### src/rtl/step_ctrl_pkg.sv
// Shared types and default sizes for the step controller.
// Optional macro STEP_DEBOUNCE_EN is consumed by key_sync and step_ctrl.
package step_ctrl_pkg;

  typedef enum logic [1:0] {
    PAUSED  = 2'b00,
    RUNNING = 2'b01,
    STEP    = 2'b10
  } state_t;

  localparam int DIV_W_DEF = 32;
  localparam int SEL_W_DEF = 5;
  localparam int CNT_W_DEF = 8;

endpackage

### src/rtl/key_sync.sv
// Pushbutton conditioning: 2-FF synchronizer, optional debounce and falling-edge detect.
// Macro STEP_DEBOUNCE_EN enables the DB_CYCLES stability filter.
module key_sync
`ifdef STEP_DEBOUNCE_EN
  #(parameter int DB_CYCLES = 500000)
`endif
(
  input  logic clk,
  input  logic reset,
  input  logic key_n,
  output logic press
);

  logic sync1;
  logic sync2;
  logic filt;
  logic lvl_q;

  always_ff @(posedge clk) begin
    if (reset) begin
      sync1 <= 1'b1;
      sync2 <= 1'b1;
    end else begin
      sync1 <= key_n;
      sync2 <= sync1;
    end
  end

`ifdef STEP_DEBOUNCE_EN
  localparam int DB_W = $clog2(DB_CYCLES) + 1;
  logic [DB_W-1:0] db_cnt;

  // The filtered level only follows the synchronized level after it has
  // disagreed for DB_CYCLES consecutive cycles.
  always_ff @(posedge clk) begin
    if (reset) begin
      filt   <= 1'b1;
      db_cnt <= '0;
    end else if (sync2 == filt) begin
      db_cnt <= '0;
    end else if (db_cnt == DB_W'(DB_CYCLES - 1)) begin
      filt   <= sync2;
      db_cnt <= '0;
    end else begin
      db_cnt <= db_cnt + DB_W'(1);
    end
  end
`else
  assign filt = sync2;
`endif

  always_ff @(posedge clk) begin
    if (reset) begin
      lvl_q <= 1'b1;
      press <= 1'b0;
    end else begin
      lvl_q <= filt;
      press <= lvl_q & ~filt;
    end
  end

endmodule

### src/rtl/step_ctrl.sv
// Tick sequencer: free-run at a selectable rate, pause, or single-step from a key.
// Macro STEP_DEBOUNCE_EN adds the DB_CYCLES key debounce filter.
module step_ctrl
  import step_ctrl_pkg::*;
#(
  parameter int DIV_W = DIV_W_DEF,
  parameter int SEL_W = SEL_W_DEF,
  parameter int CNT_W = CNT_W_DEF
`ifdef STEP_DEBOUNCE_EN
  , parameter int DB_CYCLES = 500000
`endif
) (
  input  logic             clk,
  input  logic             reset,
  input  logic             run_sw,
  input  logic             step_key_n,
  input  logic [SEL_W-1:0] rate_sel,
  output logic             tick,
  output logic [CNT_W-1:0] tick_count,
  output logic [1:0]       state_o,
  output logic             running
);

  state_t           state_q;
  state_t           state_d;
  logic             tick_d;
  logic             press;
  logic [DIV_W-1:0] rate_cnt;
  logic [DIV_W-1:0] rate_mask;
  logic [SEL_W:0]   shamt;

`ifdef STEP_DEBOUNCE_EN
  key_sync #(.DB_CYCLES(DB_CYCLES)) u_key_sync (
`else
  key_sync u_key_sync (
`endif
    .clk   (clk),
    .reset (reset),
    .key_n (step_key_n),
    .press (press)
  );

  // Shifts of DIV_W or more give an all-ones mask, i.e. the slowest rate.
  always_comb begin
    shamt     = {1'b0, rate_sel} + (SEL_W + 1)'(1);
    rate_mask = ~({DIV_W{1'b1}} << shamt);
  end

  always_comb begin
    state_d = state_q;
    tick_d  = 1'b0;
    case (state_q)
      PAUSED: begin
        if (run_sw)     state_d = RUNNING;
        else if (press) state_d = STEP;
      end
      STEP: begin
        state_d = run_sw ? RUNNING : PAUSED;
      end
      RUNNING: begin
        if (!run_sw) state_d = PAUSED;
        else         tick_d  = ((rate_cnt & rate_mask) == rate_mask);
      end
      default: state_d = PAUSED;
    endcase
    if (state_d == STEP) tick_d = 1'b1;
  end

  always_ff @(posedge clk) begin
    if (reset) begin
      state_q    <= PAUSED;
      tick       <= 1'b0;
      tick_count <= '0;
      rate_cnt   <= '0;
    end else begin
      state_q    <= state_d;
      tick       <= tick_d;
      tick_count <= tick_count + CNT_W'(tick);
      // Every entry into RUNNING restarts the period from zero.
      if (state_q != RUNNING && state_d == RUNNING) rate_cnt <= '0;
      else if (state_q == RUNNING)                  rate_cnt <= rate_cnt + DIV_W'(1);
    end
  end

  assign state_o = state_q;
  assign running = (state_q == RUNNING);

endmodule

### config.mk
export PLATFORM = asap7
export DESIGN_NAME = step_ctrl
export DESIGN_NICKNAME = d
export VERILOG_FILES = /design/src/rtl/step_ctrl_pkg.sv /design/src/rtl/key_sync.sv /design/src/rtl/step_ctrl.sv
export SDC_FILE = /design/constraint.sdc
export NUM_CORES = 1
export LEC_CHECK = 0
export ABC_AREA = 1
export BUFFER_PORTS_ARGS = -buffer_cell BUFx2_ASAP7_75t_R
export CAP_MARGIN = 20
export CORE_MARGIN = 0.75
export CORE_UTILIZATION = 47
export CORNER = BC
export CTS_BUF_LIST = BUFx4_ASAP7_75t_R BUFx8_ASAP7_75t_R
export CTS_CLUSTER_SIZE = 8
export DETAILED_ROUTE_END_ITERATION = 7
export PLACE_DENSITY = 0.7
export SLEW_MARGIN = 30
export SYNTH_ARGS = -nofsm -noshare
export SYNTH_HDL_FRONTEND = slang
export SYNTH_HIERARCHICAL = 1
export SYNTH_MINIMUM_KEEP_SIZE = 0
export SYNTH_SLANG_ARGS = --single-unit
### constraint.sdc
# times in ps, capacitances in fF
create_clock -name clk -period 390 [get_ports clk]
set_input_delay 58.5 -clock clk [delete_from_list [all_inputs] [get_ports clk]]
set_output_delay 58.5 -clock clk [all_outputs]
set_load 10 [all_outputs]
==> results of run 1 <==
==> metal layers <==
metal | GRT usage | vias to the layer above
M1 | - | 1286
M2 | 0.190 | 1627
M3 | 0.159 | 122
M4 | 0.0167 | 26
M5 | 0.0220 | 0
M6 | 0 | 0
M7 | 0 | -
==> registers in the layout, indices dropped and copies added, names as in the netlist <==
register          cells
state_o               2
u_key_sync/lvl_q      1
tick_count            8
u_key_sync/filt       1
rate_cnt             32
tick                  1
u_key_sync/sync1      1
u_key_sync/press      1
==> per-stage QoR <==
| stage | total power, mW | instance area (µm²) | setup slack [ps] | util | hold WS [ps] |
|---|---|---|---|---|---|
| after CTS | 0.341 | 49.0 | 159 | 0.513 | 29.1 |
| after global placement | 0.234 | 48.2 | 121 | 0.504 | 33.7 |
| after floorplan | 0.229 | 45.5 | 159 | - | 33.3 |
| final | 0.340 | 49.0 | 154 | 0.513 | 28.8 |
| after global routing | 0.347 | 49.0 | 148 | 0.513 | 27.3 |
| after detailed placement | 0.234 | 48.2 | 110 | 0.504 | 34.5 |
==> critical path, cell delays in order <==
cell and delay (ps):
BUFx2 24, INVx1 24, OA21x2 44, INVx1 63, AO21x1 30, AOI21x1 9
==> worst paths after layout <==
kind	cells after the start	slack, ps	to	startpoint
min reg2reg	1	34	u_key_sync/filt$_SDFF_PP1_	u_key_sync/sync1$_SDFF_PP1_
max reg2reg	5	157	rate_cnt[4]$_SDFFE_PP0P_	state_o[0]$_SDFF_PP0_
max	6	154	rate_cnt[4]$_SDFFE_PP0P_	reset
min	2	29	u_key_sync/sync1$_SDFF_PP1_	step_key_n
==> cells in the final DEF (no fill, tap or decap), types with 3 or more instances in the layout <==
master    count
NOR2x2        5
NAND3x1       7
AND2x2       14
NOR2x1       55
OA21x2       13
NOR3x1        6
AOI21x1      28
AO21x1       17
NAND2x2       3
BUFx4         6
DFFHQNx1     47
OAI21x1      24
NAND2x1      62
AND3x1       25
INVx1        64
BUFx2        20
==> power groups by stage <==
| stage | Clock, mW | Sequential [mW] | Combinational (mW) |
|---|---|---|---|
| floorplan | 0 | 0.190 | 0.0395 |
| global placement | 0 | 0.190 | 0.0440 |
| detailed placement | 0 | 0.190 | 0.0443 |
| CTS | 0.114 | 0.183 | 0.0445 |
| global route | 0.118 | 0.183 | 0.0465 |
| finish | 0.113 | 0.183 | 0.0445 |
==> synthesized netlist by cell type, drive strengths merged <==
cell type / count / area share
INV: 68 / 0.068
NAND2: 65 / 0.13
NOR2: 60 / 0.12
DFFHQN: 47 / 0.30
AOI21: 28 / 0.072
AND3: 25 / 0.048
OAI21: 24 / 0.062
AO21: 17 / 0.033
AND2: 14 / 0.027
OA21: 13 / 0.029
BUF: 12 / 0.020
NAND3: 9 / 0.038
NOR3: 6 / 0.021
AND4: 3 / 0.0071
OA211: 2 / 0.0051
OR2: 2 / 0.0058
OR4: 2 / 0.0045
XOR2: 2 / 0.0071
AND5: 1 / 0.0026
==> final cells by class <==
type                            instances  area, µm²  area share
Clock buffer                            7      0.787      0.0161
Clock inverter                          1      0.102     0.00208
Inverter                               68       3.08      0.0627
Multi-Input combinational cell        273       27.8       0.567
Sequential cell                        47       13.7       0.279
Tap cell                               72       2.10      0.0428
Timing Repair Buffer                   20       1.46      0.0297
==> cells by family (layout without fill, tap and decap cells) <==
logic type | Yosys count | in the layout
AND/OR/NAND/NOR | 187 | 187
AO/OA/AOI/OAI | 84 | 84
buffers and inverters | 80 | 96
flip-flops | 47 | 47
XOR/XNOR | 2 | 2
==> impl_metrics.toml, run 1 <==
[place]
port_buffers = 20
place.gp.congestion = 0.600
dpl.hpwl_um = 630
dpl.cell_count = 480

[die]
die_y_um = 11.3
io_pins = 21
die_w_um = 11.3
core_um2 = 95.5
num_rows = 36
initial_core_util = 0.476
fp.dieArea_um2 = 129

[synthesis]
syn_inst = 400
seq_area_frac_synth = 0.301
yosysWarningCount = 33
synth.avg_cell_area_um2 = 0.114
synth_cell_types = 28
syn_nets = 409
yosys.area_share.simple = 0.404
synth_fa_ha_area_frac = 0
synth_compound_area_frac = 0.200
netlist_area_um2 = 45.5
synth_seq_cells = 47
synth-xor-area-share = 0.00705
synth_comb_area_leader = "simple AND/OR/NAND/NOR gates"

[worst_setup_path]
crit_type = "input pin to flop"
critPathMaxFanout = 21
required_ps = 424
cp.arrival_ps = 270
cp-end-kind = "flop"
start_kind = "input pin"

[timing]
relSlewSlack = 0.667
period_needed_ps = 236
drv_slew = 0
min_period_over_period = 0.606
max_freq_mhz = 4230
hold_violations = 0
final.setup.tns_ps = 0
skew_ps = 3.78
tightestPinTransition_ps = 107
setup_violations = 0
rsz0062_at_grt = "no"

[power]
clock_power_share = 0.331
switchingPower_mw = 0.0929
vdd_drop_max_uv = 2360
power_frac_seq = 0.537
power_density_nw_per_um2 = 6920
leakage_nw = 28.1
p_sw_frac = 0.274
p_comb_frac = 0.131
internal_power_mw = 0.247

[clock_network]
clock_latency_ps = 44
cts_hold_buf = 0
clock_sinks = 47
htreeDepth = 2
cts_tree = "done"
post-cts-setup-buffers = 0
cts_buffers = 5
path_clk_slew_ps = 23
cts.path.max_buffers = 2
cts_resized = 0
clock_tree.root_cell = "BUFx4"

[grt]
grt_pass1_wl_um = 1300
grt_pass1_vias = 2938
grt_max_degree = 22
grt-ovfl-total = 0
grt.total_usage = 0.0800

[cells_and_area]
area_growth_pct = 7.82
n_antenna_cell = 0
drive_gt1_frac = 0.183
fin_cells = 488
nNetsFinal = 424
n_fill_cell = 546

[drt]
routed_wl_um = 784
firstDrtPassIters = 4
vias = 3061
drc = 0
vias_per_cell = 6.27
route.m4.wl_um = 45
first_iter_violations = 68
m2_length_um = 334
dr_wl_m3_um = 383
ant_nets = 0
top_layer = "M5"
wl_per_cell_um = 1.61

[job]
cap_violations = 0

[hold_path]
hp-class = "input pin to flop"

[outcome]
outcome = "complete, no violations"
No activity file was read; power rests on OpenSTA's default activity.
==> run 2, diff against run 1 <==
- clock period: 390 -> 224 ps (I/O delays scaled with it)
==> run 2 against run 1 <==
  * Final cell count grew 2.9%
  * Sequential power grew 74%
  * Largest power group unchanged
  * Largest cell class unchanged
  * Total power grew 69%
==> impl_metrics.toml, run 2 (synthesis results as in run 1) <==
[outcome]
outcome = "complete, no violations"

[worst_setup_path]
crit_type = "flop to primary output"
start_kind = "flop"
cp-end-kind = "primary output"
required_ps = 190
critPathMaxFanout = 7
cp.arrival_ps = 180

[timing]
relSlewSlack = 0.676
final.setup.tns_ps = 0
hold_violations = 0
min_period_over_period = 0.954
setup_violations = 0
period_needed_ps = 214
max_freq_mhz = 4680
tightestPinTransition_ps = 104
skew_ps = 3.78
drv_slew = 0
rsz0062_at_grt = "no"
whs_ps = 3.54

[grt]
grt.total_usage = 0.0813
grt_pass1_vias = 2946
grt_pass1_wl_um = 1320
grt-ovfl-total = 0
grt_max_degree = 21

[job]
cap_violations = 0

[cells_and_area]
n_fill_cell = 511
layout_commonest_cell = "INVx1"
drive_gt1_frac = 0.212
largest_register_ffs = 32
nNetsFinal = 438
largest_register = "rate_cnt"
design_area_um2 = 50.1
area_growth_pct = 10.2
n_antenna_cell = 0
layout_common_cells = "INVx1, NAND2x1, NOR2x1"

[drt]
drc = 0
ant_nets = 0
routed_wl_um = 788
wl_per_cell_um = 1.57
firstDrtPassIters = 4
first_iter_violations = 57
vias_per_cell = 6.26
vias = 3141

[place]
port_buffers = 20
postPlaceCellArea_um2 = 49.4
dpl.hpwl_um = 632
place.gp.congestion = 0.562

[clock_network]
cts_buffers = 5
post-cts-setup-buffers = 0
cts.path.max_buffers = 2
clock_latency_ps = 45
cts_hold_buf = 0
clock_sinks = 47
htreeDepth = 2
cts_resized = 0
path_clk_slew_ps = 23
clock_tree.root_cell = "BUFx4"
cts_tree = "done"

[die]
initial_core_util = 0.476
io_pins = 21
die_w_um = 11.3
die_y_um = 11.3
core_um2 = 95.5
fp.dieArea_um2 = 129
num_rows = 36

[power]
leakage_nw = 29.8
vdd_drop_max_uv = 3370
power_density_nw_per_um2 = 11500
power.total_mw = 0.574

[hold_path]
hp-class = "input pin to flop"
[run 2: cell types whose count changed in the layout (fill, tap and decap cells not counted), sizes merged]
cell	before	now
INV	69	71
BUF	27	39
[run 2: final timing paths]
check / startpoint / end / slack [ps] / depth (start not counted)
min: step_key_n / u_key_sync/sync1$_SDFF_PP1_ / 4 / 2
max: state_o[1]$_SDFF_PP0_ / running / 10 / 4
min reg2reg: u_key_sync/sync1$_SDFF_PP1_ / u_key_sync/filt$_SDFF_PP1_ / 35 / 1
max reg2reg: rate_cnt[3]$_SDFFE_PP0P_ / rate_cnt[28]$_SDFFE_PP0P_ / 12 / 9
[run 2: power breakdown]
part	leakage (nW)	switching, mW	total (mW)	internal, mW
sequential	7.70	0.00213	0.318	0.316
combinational	21.5	0.0524	0.0799	0.0275
clock	0.544	0.115	0.177	0.0617
total	29.8	0.170	0.574	0.405
[run 2: per-layer routing]
| metal | wire (µm) | vias to the layer above | part of all wire | global-route usage |
|---|---|---|---|---|
| M7 | 0 | - | 0 | 0 |
| M3 | 396 | 131 | 0.50 | 0.166 |
| M6 | 0 | 0 | 0 | 0 |
| M1 | - | 1314 | - | - |
| M4 | 56 | 26 | 0.071 | 0.0193 |
| M2 | 319 | 1670 | 0.40 | 0.190 |
| M5 | 15 | 0 | 0.019 | 0.0183 |
[run 2: stage by stage]
step | util | instances | worst slack (ps)
5_1_grt | 0.525 | 502 | 1.54
4_1_cts | 0.525 | 502 | 11.0
3_3_place_gp | 0.517 | 494 | 14.3
3_5_place_dp | 0.517 | 494 | 10.4
2_1_floorplan | - | 400 | 0.970
6_report | 0.525 | 502 | 10.2
[run 2: worst max-delay path: stages, from the launching register on]
cell and delay [ps]:
DFFHQNx2 54, INVx4 10, NOR2x2 14, BUFx3 26, BUFx2 29
[run 2: layout make-up]
cell class                      instances  area, µm²  share of cell area
Clock inverter                          3      0.233             0.00465
Tap cell                               72       2.10              0.0419
Multi-Input combinational cell        273       27.8               0.555
Clock buffer                            5      0.510              0.0102
Inverter                               68       3.08              0.0614
Sequential cell                        47       13.7               0.274
Timing Repair Buffer                   34       2.68              0.0535
==> run 3, diff against run 2 <==
- CTS_BUF_LIST: BUFx4_ASAP7_75t_R BUFx8_ASAP7_75t_R -> BUFx16f_ASAP7_75t_R
- REMOVE_ABC_BUFFERS: unset -> 1
==> run 3 against run 2 <==
  * Global-route usage up 0.079 points
  * First-iteration DRC count down 32%
  * Die area unchanged
  * Non-clock buffer count down 1
  * Combinational power about the same
  * Clock skew down 0.98 ps
  * Final cell count down 0.20%
  * Largest power group is now clock
==> impl_metrics.toml, run 3 (synthesis results as in run 1) <==
[outcome]
outcome = "complete, no violations"

[timing]
rsz0062_at_grt = "no"
min_period_over_period = 0.921
whs_ps = 17.9
tightestPinTransition_ps = 102
drv_slew = 0
max_freq_mhz = 4850
period_needed_ps = 206
skew_ps = 2.79
hold_violations = 0
fin_ws_ps = 17.7
setup_violations = 0
relSlewSlack = 0.681

[worst_setup_path]
critPathMaxStageDelay_ps = 45
critPathMaxFanout = 5
required_ps = 248
crit_top_cell = "NOR2x1"
cp-end-kind = "flop"
cp_num_buf_inv = 0
slowest_stage = "DFFHQNx1"
start_kind = "flop"
cp.arrival_ps = 231
cpLargestDelayFamily = "simple AND/OR/NAND/NOR gates"
cp_cell_sequence = "NOR2x1 -> NAND2x1 -> NOR2x1 -> NAND3x2 -> NOR2x2 -> NAND2x1 -> NOR2x1 -> AO21x1 -> NOR2x1"
crit_type = "flop to flop"

[power]
clock_power_share = 0.500
leakage_nw = 31.1
power.total_mw = 0.803
internal_power_mw = 0.600
power_density_nw_per_um2 = 15500
power_frac_seq = 0.400
p_sw_frac = 0.253
switchingPower_mw = 0.203
p_comb_frac = 0.099
vdd_drop_max_uv = 6630

[die]
fp.dieArea_um2 = 129
die_w_um = 11.3
initial_core_util = 0.476
io_pins = 21
core_um2 = 95.5
die_y_um = 11.3
num_rows = 36

[cells_and_area]
drive_gt1_frac = 0.207
layout_commonest_cell = "INVx1"
multi_input_area_um2 = 27.8
nNetsFinal = 437
n_antenna_cell = 0
register_area_um2 = 13.7
area_growth_pct = 13.6
design_area_um2 = 51.7
n_fill_cell = 534
largest_register_ffs = 32
layout_common_cells = "INVx1, NAND2x1, NOR2x1"
largest_register = "rate_cnt"

[drt]
firstDrtPassIters = 3
wl_per_cell_um = 1.59
vias = 3057
routed_wl_um = 797
drc = 0
vias_per_cell = 6.10
first_iter_violations = 39
ant_nets = 0

[place]
dpl.hpwl_um = 639
postPlaceCellArea_um2 = 49.3
port_buffers = 20
place.gp.congestion = 0.581
dp_slack_ps = 12.7

[clock_network]
cts_hold_buf = 0
cts.path.max_buffers = 2
path_clk_slew_ps = 10
cts_buffers = 5
clock_tree.root_cell = "BUFx16f"
cts_resized = 0
clock_sinks = 47
htreeDepth = 2
post-cts-setup-buffers = 0
clock_latency_ps = 33
cts_tree = "done"

[hold_path]
hp-class = "input pin to flop"

[job]
cap_violations = 0

[grt]
grt-ovfl-total = 0
grt_max_degree = 21
grt_pass1_wl_um = 1340
grt.total_usage = 0.0821
grt_pass1_vias = 2890
[run 3: worst paths after layout]
path | from | to | slack, ps | cells after the start
setup / recovery | rate_cnt[0]$_SDFFE_PP0P_ | rate_cnt[29]$_SDFFE_PP0P_ | 18 | 9
hold / removal | step_key_n | u_key_sync/sync1$_SDFF_PP1_ | 18 | 2
setup reg to reg | rate_cnt[0]$_SDFFE_PP0P_ | rate_cnt[29]$_SDFFE_PP0P_ | 18 | 9
hold reg to reg | u_key_sync/sync1$_SDFF_PP1_ | u_key_sync/filt$_SDFF_PP1_ | 34 | 1
[run 3: final cells by class]
| type | count | share of cell area |
|---|---|---|
| flip-flops and latches | 47 | 0.265 |
| repair buffers | 33 | 0.0502 |
| clock buffers | 6 | 0.0372 |
| clock inverters | 2 | 0.00903 |
| well taps | 72 | 0.0406 |
| inverters | 68 | 0.0595 |
| multi-input cells | 273 | 0.538 |
[run 3: worst register-to-register path, stage delays in order, from the launching register on]
cell      delay [ps]
DFFHQNx1          45
NOR2x1            20
NAND2x1           12
NOR2x1            18
NAND3x2           21
NOR2x2            16
NAND2x1           19
NOR2x1            18
AO21x1            22
NOR2x1             8
[run 3: layer usage]
layer,share of wire,track usage,vias to the layer above,wire [µm]
M4,0.075,0.0199,8,60
M6,0,0,0,0
M7,0,0,-,0
M1,-,-,1312,-
M2,0.44,0.201,1635,349
M5,0.010,0.0153,0,8
M3,0.47,0.162,102,378
[run 3: power groups by stage]
stage / combinational (mW) / sequential (mW) / clock (mW)
after floorplan: 0.0607 / 0.331 / 0
after global placement: 0.0796 / 0.331 / 0
after detailed placement: 0.0800 / 0.331 / 0
after CTS: 0.0802 / 0.322 / 0.405
after global routing: 0.0838 / 0.321 / 0.416
final: 0.0797 / 0.321 / 0.402
[run 3: stage by stage]
step	util	setup TNS, ps	instances
2_1_floorplan	-	-16.2	388
3_3_place_gp	0.516	0	493
3_5_place_dp	0.516	0	493
4_1_cts	0.541	0	501
5_1_grt	0.541	0	501
6_report	0.541	0	501
